===== config.mk =====
export PLATFORM = asap7
export DESIGN_NAME = ps2_host_tx
export DESIGN_NICKNAME = d
export VERILOG_FILES = /design/src/rtl/ps2_host_tx.sv
export SDC_FILE = /design/constraint.sdc
export NUM_CORES = 1
export LEC_CHECK = 0
export ABC_AREA = 1
export BUFFER_PORTS_ARGS = -buffer_cell BUFx4_ASAP7_75t_R
export CORE_UTILIZATION = 62
export CORNER = TC
export DETAILED_ROUTE_END_ITERATION = 12
export HOLD_SLACK_MARGIN = 3.0
export PLACE_DENSITY = 0.82
export SKIP_LAST_GASP = 1
export SLEW_MARGIN = 20
export SYNTH_ARGS = -nofsm -noshare
export SYNTH_HDL_FRONTEND = slang
export SYNTH_SLANG_ARGS = --single-unit

===== constraint.sdc =====
# times in ps, capacitances in fF
create_clock -name clk -period 320 [get_ports clk]
set_input_delay 96 -clock clk [delete_from_list [all_inputs] [get_ports clk]]
set_output_delay 96 -clock clk [all_outputs]
set_load 1 [all_outputs]

===== src/rtl/ps2_host_tx.sv =====
// ps2_host_tx: host-to-device PS/2 command sender (inhibit, RTS, 8 data bits, odd parity, stop, ACK check)
module ps2_host_tx #(
  parameter int INHIBIT_CYCLES = 10000,
  parameter int TIMEOUT_CYCLES = 2000000
) (
  input  logic       clk,
  input  logic       clrn,
  input  logic       ps2_clk,
  input  logic       ps2_data,
  output logic       ps2_clk_pull,
  output logic       ps2_data_pull,
  input  logic [7:0] tx_data,
  input  logic       tx_valid,
  output logic       tx_ready,
  output logic       busy,
  output logic       tx_done,
  output logic       tx_err
);
  localparam int IW = $clog2(INHIBIT_CYCLES + 1);
  localparam int TW = $clog2(TIMEOUT_CYCLES + 1);
  typedef enum logic [2:0] {IDLE, INHIBIT, RTS, DATA, ACK, WAIT_IDLE, DONE} state_t;
  state_t state, nxt;
  logic [2:0] csync;
  logic [1:0] dsync;
  logic [8:0] shreg;
  logic [3:0] bit_cnt;
  logic [IW-1:0] icnt;
  logic [TW-1:0] tcnt;
  logic fall, live, timeout, inh_done, last, err, data_nxt;
  assign fall = csync[2:1] == 2'b10;
  assign live = state inside {RTS, DATA, ACK, WAIT_IDLE};
  assign timeout = live && tcnt == TW'(TIMEOUT_CYCLES);
  assign inh_done = icnt == IW'(INHIBIT_CYCLES - 1);
  assign last = bit_cnt == 4'd8;
  assign tx_ready = state == IDLE;
  assign busy = !tx_ready;
  assign tx_done = state == DONE;
  assign tx_err = tx_done && err;
  // data_nxt is the data-line pull for the coming cycle; both pulls are registered so the pins never glitch
  always_comb begin
    nxt = state;
    data_nxt = 1'b0;
    case (state)
      IDLE:      nxt = tx_valid ? INHIBIT : IDLE;
      INHIBIT: begin
        nxt = inh_done ? RTS : INHIBIT;
        data_nxt = inh_done;
      end
      RTS: begin
        nxt = fall ? DATA : RTS;
        data_nxt = fall ? ~shreg[0] : 1'b1;
      end
      DATA: begin
        nxt = (fall && last) ? ACK : DATA;
        data_nxt = fall ? (~shreg[0] && !last) : ps2_data_pull;
      end
      ACK:       nxt = fall ? WAIT_IDLE : ACK;
      WAIT_IDLE: nxt = (csync[1] && dsync[1]) ? DONE : WAIT_IDLE;
      default:   nxt = IDLE;
    endcase
    if (timeout) begin
      nxt = DONE;
      data_nxt = 1'b0;
    end
  end
  always_ff @(posedge clk or negedge clrn) begin
    if (!clrn) begin
      state <= IDLE;
      csync <= '0;
      dsync <= '0;
      shreg <= '0;
      bit_cnt <= '0;
      icnt <= '0;
      tcnt <= '0;
      err <= 1'b0;
      ps2_clk_pull <= 1'b0;
      ps2_data_pull <= 1'b0;
    end else begin
      state <= nxt;
      csync <= {csync[1:0], ps2_clk};
      dsync <= {dsync[0], ps2_data};
      ps2_clk_pull <= nxt == INHIBIT;
      ps2_data_pull <= data_nxt;
      icnt <= (state == INHIBIT) ? icnt + IW'(1) : '0;
      tcnt <= (state == INHIBIT) ? '0 : (live && !timeout) ? tcnt + TW'(1) : tcnt;
      bit_cnt <= (state == RTS) ? '0 : (state == DATA && fall) ? bit_cnt + 4'd1 : bit_cnt;
      err <= (state == IDLE) ? 1'b0 : timeout ? 1'b1 : (state == ACK && fall) ? dsync[1] : err;
      if (tx_ready && tx_valid) shreg <= {~^tx_data, tx_data};
      else if (fall && (state == RTS || state == DATA)) shreg <= {1'b0, shreg[8:1]};
    end
  end
endmodule


==> metrics.txt, run 1 <==
run status completed; Final period util 98.9%; clock sink count 59; GRT Util Overall 9.17%; Routed M4 length 85 um; vias in the first global route 3,626; RSZ-0062 raised after global routing true; Inserted Diodes 0; post-synthesis simple-gate area fraction 38.1%; cell area after layout 66.7 um^2; global route overflow 0; Ports 19; type of the worst setup path register to primary output; Root Buffer BUFx2; placed cell count 572; drc violations 0; RePlAce Congestion 0.523; Post-Layout Cell Count 597; Peak VDD IR 0.00224 V; sequential area share after synthesis 38.1%; post-DR vias/cell 6.44; CTS max path bufs 2; Total Power 0.284 mW; Slew Limit Headroom 40.8%; post-layout minimum cycle time 316 ps; post-route setup TNS 0 ps; critical-path cell list INVx1 -> AND3x1 -> AND2x2 -> BUFx6f; pin slew with the least headroom to its limit 189 ps; commonest non-fill, non-tap cell in the layout NOR2x1; Post-Route WL 966 um; Adder-Cell Fraction of Synth Area 0%; Die W 11.7 um; CP endpoint kind primary output; share of cells above drive strength 1 21.3%; largest cells by area after synthesis DFFASRHQNx1 38%, NOR2x1 10%, NAND2x1 8.9%, NAND3x1 6.6%, OAI21x1 4.4%; DRT antenna net count 0; Yosys warnings 1; Worst-Skew Late Latency 64 ps; critical path's slowest cell DFFASRHQNx1; hold path cells 1; DP Area 64.4 um^2; Leak Pwr 51.4 nW; largest net degree at the start of global routing 60; Slew Limit Fails 0; Starting Density 64.3%; Setup Viol. Count Final 0; crit path DAT 220 ps; port bufs 18; DRT iter0 DRCs 107; CP Data Required Time 224 ps; # rows 35; core box area 91.3 um^2; H-tree levels 3; post-synthesis compound-gate area fraction 12.6%; Vias 3,847; PwrDens 4260 nW/um^2; first-pass GRT wire length 1.64 mm; critical path launch point type register; DR WL M3 505 um; Fmax 3.16 GHz; clk_skew 7.68 ps; DP HPWL 723 um; max cap viols 0; Yosys reg bits 59; xor-xnor portion of the synthesized cell area 3.85%; Syn Inst Count 430; nets 535; Layout area overhead 13.6%; Critical Path Max Stage Delay 72 ps; M2 Wirelength 360 um; chip height 11.7 um; Hold WS 33.1 ps; Avg Cell Area, Syn 0.137 um^2; worst min-delay path category input port to register; Die ar. 138 um^2; CTS buffer count 9; top-area cell type share of the netlist area 38.1%; number of fill cells in the layout 480; biggest area consumer among synthesized cells DFFASRHQNx1; Routed WL per cell 1.62 um; first drt pass iteration count 4; Final Hold Vio Count 0; TritonCTS clock tree built; Reg clk slew, reported paths 37 ps; CTS Hold Bufs 0; cell area after synthesis 58.7 um^2; Netlist cell types 34; most frequent cells in the layout 70 x NOR2x1, 60 x NAND2x1, 59 x DFFASRHQNx1, 59 x TIEHIx1, 47 x INVx1; Reg2Reg Depth 9; crit path max fanout 3; largest family of logic cells by synthesized area simple AND/OR/NAND/NOR gates
## area by class of cell
class	count	area, um^2	area share (%)
Tie cell	59	2.58	3.87
Inverter	54	2.49	3.74
Tap cell	70	2.04	3.06
Clock buffer	10	0.729	1.09
Clock inverter	6	0.496	0.743
Sequential cell	59	22.4	33.5
Timing Repair Buffer	39	3.83	5.75
Multi-Input combinational cell	300	32.1	48.2
## kinds of logic (layout without fill, tap and decap cells)
family	after synthesis	count (layout)
simple gates	219	219
buf+inv	70	109
compound gates	67	67
xor+xnor	14	14
other cells	1	59
flops	59	59
## power by group
| group | leakage, nW | internal, mW | switching [mW] |
|---|---|---|---|
| sequential | 9.09 | 0.132 | 0.000571 |
| combinational | 41.1 | 0.00922 | 0.0132 |
| clock | 1.24 | 0.0399 | 0.0890 |
## repair_timing
action	in CTS	in global routing
pin swaps	3	3
endpoints found under the setup margin	4	8
setup buffers	8	1
gates resized for setup	3	9
## path summary, 6_finish.rpt
path | start | endpoint | slack, ps
max | state[2] | tx_err | 4
min | ps2_data | dsync[0] | 33
max reg2reg | state[1] | tcnt[10] | 8
min reg2reg | csync[0] | csync[1] | 45
max in group asynchronous | clrn | err | 215
min in group asynchronous | clrn | tcnt[13] | 40
## through the flow
stage	setup WS, ps	util (%)
after floorplan	37.1	-
after global placement	36.5	70.5
after detailed placement	32.3	70.5
after CTS	-0.518	72.7
after global routing	-7.17	73.0
final	3.58	73.0
## sequential cells by signal, summed over array words and instances, names as in the netlist
register       cells
tcnt              21
icnt              14
shreg              9
bit_cnt            4
csync              3
state              3
dsync              2
err                1
ps2_clk_pull       1
ps2_data_pull      1
## per-layer routing
metal  up-vias  GRT usage [%]  part of all wire (%)
M7           -              0                     0
M6           0              0                     0
M5           0           1.80                   1.4
M4          19           2.15                   8.8
M3         211           19.4                    52
M2        2126           21.2                    37
M1        1491              -                     -
## cells in the mapped netlist
cell type     n
XNOR2x1       1
NAND2x1      60
NOR3x1       10
XOR2x2       11
AOI211x1      1
BUFx4f        1
AND2x2       14
INVx2         4
NAND3x1      24
OAI21x1      22
AND2x4        1
AND4x1        4
NOR2x1       70
AO22x1        2
OR2x2         2
BUFx6f        7
OA21x2        6
TIEHIx1       1
AO21x1       19
XNOR2x2       2
DFFASRHQNx1  59
INVx1        49
NOR3x2        1
NOR2x2        4
INVx4         1
BUFx3         6
AOI21x1      12
AND3x1       18
OR4x1         2
NAND2x2       3
OR3x1         6
OA22x2        4
BUFx2         2
OA211x2       1
## worst max-delay path, delay by kind of cell, from the launching register on
kind	cells	cell delay, ps
AND/OR/NAND/NOR	2	52
flip-flops	1	72
buffers and inverters	2	35
No activity file was read; power rests on OpenSTA's default activity.
==> run 2, diff against run 1 <==
ABC_AREA = not set   (was 1)
BUFFER_PORTS_ARGS = -buffer_cell BUFx2_ASAP7_75t_R   (was -buffer_cell BUFx4_ASAP7_75t_R)
CORE_UTILIZATION = 61   (was 62)
==> metrics.txt, run 2 <==
run status finished with violations; violated checks negative setup slack; # rows 31; first drt pass iteration count 4; Final Hold Vio Count 0; largest reg by FF count tcnt; reg2reg setup slack 17 ps; Worst-Skew Late Latency 63 ps; cell area after synthesis 46.3 um^2; reg2reg start state[2]; Root Buffer BUFx2; Vias 3,211; cell area after layout 54.6 um^2; first-pass GRT wire length 1.31 mm; GRT Util Overall 9.00%; Min-Delay Startpoint ps2_data; vias in the first global route 2,902; Inserted Diodes 0; Netlist cell types 33; CTS buffer count 9; port bufs 18; clock sink count 59; WP buf/inv 3; Layout area overhead 17.9%; family with the most delay on the worst path flip-flops; critical path launch point type register; Internal 0.340 mW; Crit Reg-Reg Endpoint tcnt[19]; Die ar. 115 um^2; PwrDens 9040 nW/um^2; CP endpoint kind primary output; DRT antenna net count 0; Post-Route WL 787 um; Leak Pwr 40.4 nW; share of cells above drive strength 1 28.1%; Die W 10.7 um; Synth async-reset ratio 100%; Combinational Power Share 23.4%; DP Area 52.2 um^2; drc violations 0; Synth Flop Type DFFASRHQNx1; worst setup margin -14.9 ps; core box area 72.3 um^2; clk_skew 6.01 ps; Setup Viol. Count Final 3; number of fill cells in the layout 349; type of the worst setup path register to primary output; RSZ-0062 raised after global routing true; Peak VDD IR 0.00233 V; Ports 19; critical path's slowest cell DFFASRHQNx1; Slew Limit Fails 0; max FFs per register 21; Fmax 2.99 GHz; Reg2Reg Depth 6; Sw Ratio 31.2%; CP Data Required Time 224 ps; Reg power frac 42.7%; Yosys warnings 1; TritonCTS clock tree built; Slew Limit Headroom 72.0%; Routed WL per cell 1.64 um; sequential area share after synthesis 48.3%; DRT iter0 DRCs 131; top-area cell type share of the netlist area 48.3%; top post-synthesis cells by count 59 x DFFASRHQNx1, 35 x INVx1, 30 x AND3x1; largest net degree at the start of global routing 40; Yosys reg bits 59; hold path cells 1; DP HPWL 575 um; biggest regs tcnt x21, icnt x14, shreg x9; net switching power 0.154 mW; global route overflow 0; pin slew with the least headroom to its limit 89.6 ps; Syn Inst Count 316; nets 425; post-DR vias/cell 6.70; clock share of power 34.0%; RePlAce Congestion 0.513; biggest area consumer among synthesized cells DFFASRHQNx1; critical-path cell list BUFx3 -> OR2x2 -> OR3x1 -> INVx1 -> BUFx3; CTS max path bufs 2; Starting Density 64.1%; worst min-delay path category input port to register; crit path DAT 239 ps; Critical Path Max Stage Delay 65 ps; H-tree levels 3; Avg Cell Area, Syn 0.147 um^2; chip height 10.7 um; hold path endpoint dsync[0]; crit path max fanout 7; post-layout minimum cycle time 335 ps; Hold WS 30.7 ps; most numerous cell in the Yosys netlist DFFASRHQNx1; largest cells by area after synthesis DFFASRHQNx1 48%, AND3x1 5.7%, NAND2x1 5.1%, OR3x1 4.2%, XNOR2x2 3.5%; max cap viols 0; Reg clk slew, reported paths 30 ps; Final period util 105%; most used cell along the critical path BUFx3; most frequent cells in the layout 59 x DFFASRHQNx1, 59 x TIEHIx1, 35 x INVx1, 30 x AND3x1, 27 x NAND2x1
[run 2: worst max path at each step]
| stage | endpoint | cells past startpoint | start |
|---|---|---|---|
| after global routing | tx_err | 5 | state[1] |
| after floorplan | tcnt[15] | 8 | tcnt[0] |
| after detailed placement | tcnt[19] | 5 | state[2] |
| final | tx_err | 5 | state[1] |
| after global placement | tcnt[19] | 5 | state[2] |
| after CTS | tx_err | 5 | state[1] |
[run 2: cells by family (layout without fill, tap and decap cells)]
kind of cell,Yosys count,after routing,share of synthesized area (%)
AOI/OAI and AO/OA,49,49,11.8
DFF,59,59,48.3
other,1,59,0.0944
buffers and inverters,48,91,5.73
xor gates and xnor gates,16,16,5.57
and+or+nand+nor,143,143,28.5
[run 2: what timing repair did]
action | in CTS | in global routing
pin swaps | 1 | 0
gates resized for setup | 1 | 1
cloned | 0 | 0
setup endpoints to repair | 4 | 4
hold buffers | 0 | 0
setup buffers | 5 | 3
[run 2: power by group through the flow]
stage / Combinational (mW) / Clock [mW] / Sequential (mW)
3_3_place_gp: 0.111 / 0 / 0.216
4_1_cts: 0.115 / 0.169 / 0.211
2_1_floorplan: 0.0943 / 0 / 0.214
3_5_place_dp: 0.112 / 0 / 0.216
6_report: 0.115 / 0.168 / 0.211
5_1_grt: 0.121 / 0.176 / 0.213
[run 2: final cells by class]
class                           instances  area, um^2  share of cell area (%)
Clock buffer                           14        1.59                    2.91
Tap cell                               62        1.81                    3.31
Multi-Input combinational cell        208        21.3                    38.9
Sequential cell                        59        22.4                    40.9
Clock inverter                          2       0.160                   0.294
Inverter                               35        1.53                    2.80
Tie cell                               59        2.58                    4.72
Timing Repair Buffer                   40        3.32                    6.08
[run 2: routing by layer]
layer	vias to the layer above	wire length, um	share of wire (%)	global-route usage (%)
M1	1216	-	-	-
M2	1790	284	36	20.2
M3	176	411	52	18.4
M4	29	62	7.9	1.98
M5	0	28	3.6	3.45
M6	0	0	0	0
M7	-	0	0	0
[run 2: through the flow]
stage	setup slack (ps)	std cells	total power [mW]	TNS, ps	utilization [%]
after floorplan	12.7	374	0.308	0	-
after global placement	32.1	455	0.327	0	72.1
after detailed placement	28.0	455	0.329	0	72.1
after CTS	-15.3	476	0.495	-20.3	75.2
after global routing	-23.5	479	0.510	-52.2	75.5
final	-14.9	479	0.494	-27.6	75.5
==> run 3, diff against run 2 <==
==> constraint.sdc (replaced) <==
# times in ps, capacitances in fF
create_clock -name clk -period 320 [get_ports clk]
set_input_delay 96 -clock clk [delete_from_list [all_inputs] [get_ports clk]]
set_output_delay 96 -clock clk [all_outputs]
set_load 10 [all_outputs]
==> metrics.txt, run 3 (synthesized netlist as in run 2, its figures left out) <==
Layout area overhead 18.8%; pin slew with the least headroom to its limit 91.9 ps; crit path DAT 240 ps; placed cell count 458; chip height 10.7 um; Vias 3,165; Final period util 105%; RePlAce Congestion 0.535; Leak Pwr 42.0 nW; first-pass GRT wire length 1.34 mm; Total Power 0.479 mW; Post-Route WL 800 um; drc violations 0; Die ar. 115 um^2; worst min-delay path category input port to register; DRT iter0 DRCs 70; port bufs 18; post-layout minimum cycle time 336 ps; CTS buffer count 9; max cap viols 0; CP Data Required Time 224 ps; Root Buffer BUFx2; Final Hold Vio Count 0; max FFs per register 21; largest net degree at the start of global routing 40; first drt pass iteration count 2; clk_skew 5.96 ps; Routed WL per cell 1.66 um; Slew Limit Fails 0; TritonCTS clock tree built; largest reg by FF count tcnt; core box area 72.3 um^2; DRT antenna net count 0; post-DR vias/cell 6.58; Fmax 2.98 GHz; Peak VDD IR 0.00225 V; global route overflow 0; share of cells above drive strength 1 28.9%; DP HPWL 581 um; Starting Density 64.1%; Slew Limit Headroom 71.3%; worst setup margin -16.1 ps; Die W 10.7 um; type of the worst setup path register to primary output; H-tree levels 3; vias in the first global route 3,013; CTS max path bufs 2; critical path launch point type register; RSZ-0062 raised after global routing true; # rows 31; PwrDens 8690 nW/um^2; Setup Viol. Count Final 4; GRT Util Overall 9.27%; CP endpoint kind primary output; clock sink count 59; violated checks negative setup slack; crit path max fanout 5; nets 429; Worst-Skew Late Latency 62 ps; Inserted Diodes 0; run status finished with violations; Post-Layout Cell Count 481; Ports 19; biggest regs tcnt x21, icnt x14, shreg x9; most frequent cells in the layout 59 x DFFASRHQNx1, 59 x TIEHIx1, 34 x INVx1, 29 x AND3x1, 27 x NAND2x1; CTS Hold Bufs 0; Reg clk slew, reported paths 29 ps
-- run 3: changes by cell type in the layout (fill, tap and decap cells not counted) --
cell    delta
INVx2      +1
BUFx10     -1
INVx1      -1
BUFx6f     +5
BUFx3      +1
AND3x2     +1
INVx4      -1
AND3x1     -1
BUFx2      -2
-- run 3: worst max-delay path: stages (launching register included) --
cell and delay (ps):
DFFASRHQNx1 63, BUFx6f 23, OR2x2 26, OR3x1 29, INVx1 12, BUFx6f 23
-- run 3: power by group --
group          internal (mW)  leakage, nW  switching (mW)
logic                 0.0667         31.3          0.0534
registers              0.187         9.03          0.0238
clock network         0.0734         1.71          0.0746
-- run 3: per-stage QoR --
step | setup WS [ps] | utilization, % | cell area (um^2) | hold WS, ps | setup TNS [ps]
detailed placement | 29.7 | 72.5 | 52.4 | 48.4 | 0
floorplan | 12.4 | - | 48.9 | 46.6 | 0
global placement | 36.2 | 72.5 | 52.4 | 47.3 | 0
finish | -16.1 | 76.1 | 55.0 | 30.9 | -36.2
CTS | -19.0 | 75.4 | 54.5 | 28.7 | -23.3
global route | -26.7 | 76.1 | 55.0 | 23.4 | -78.4
-- run 3: worst paths after layout --
kind | from | to | slack, ps | cells after the start
worst max-delay path | state[2] | tx_err | -16 | 5
max in group asynchronous | clrn | tcnt[9] | 190 | 2
worst min-delay path | ps2_clk | csync[0] | 31 | 1
min in group asynchronous | clrn | tcnt[4] | 42 | 1
worst min register to register | dsync[0] | dsync[1] | 47 | 1
worst max register to register | state[1] | tcnt[3] | 9 | 8
-- run 3: what timing repair did --
item	CTS	global route
pin swaps	1	0
endpoints found under the setup margin	4	4
resized for setup	11	3
setup buffers	4	5
hold endpoints to repair	0	0
-- run 3: layout make-up --
type	instances	area, um^2
well taps	62	1.81
clock inverters	1	0.0729
flip-flops and latches	59	22.4
fillers	342	17.3
clock buffers	13	1.39
multi-input cells	208	21.3
inverters	35	1.55
tie cells	59	2.58
repair buffers	44	3.99
-- run 3: layer usage --
metal  wire length, um  vias to the layer above  global-route usage (%)
M7                   0                        -                       0
M6                   0                        0                       0
M5                  30                        0                    3.75
M4                  68                       29                    2.34
M3                 429                      176                    19.4
M2                 272                     1739                    19.9
M1                   -                     1221                       -
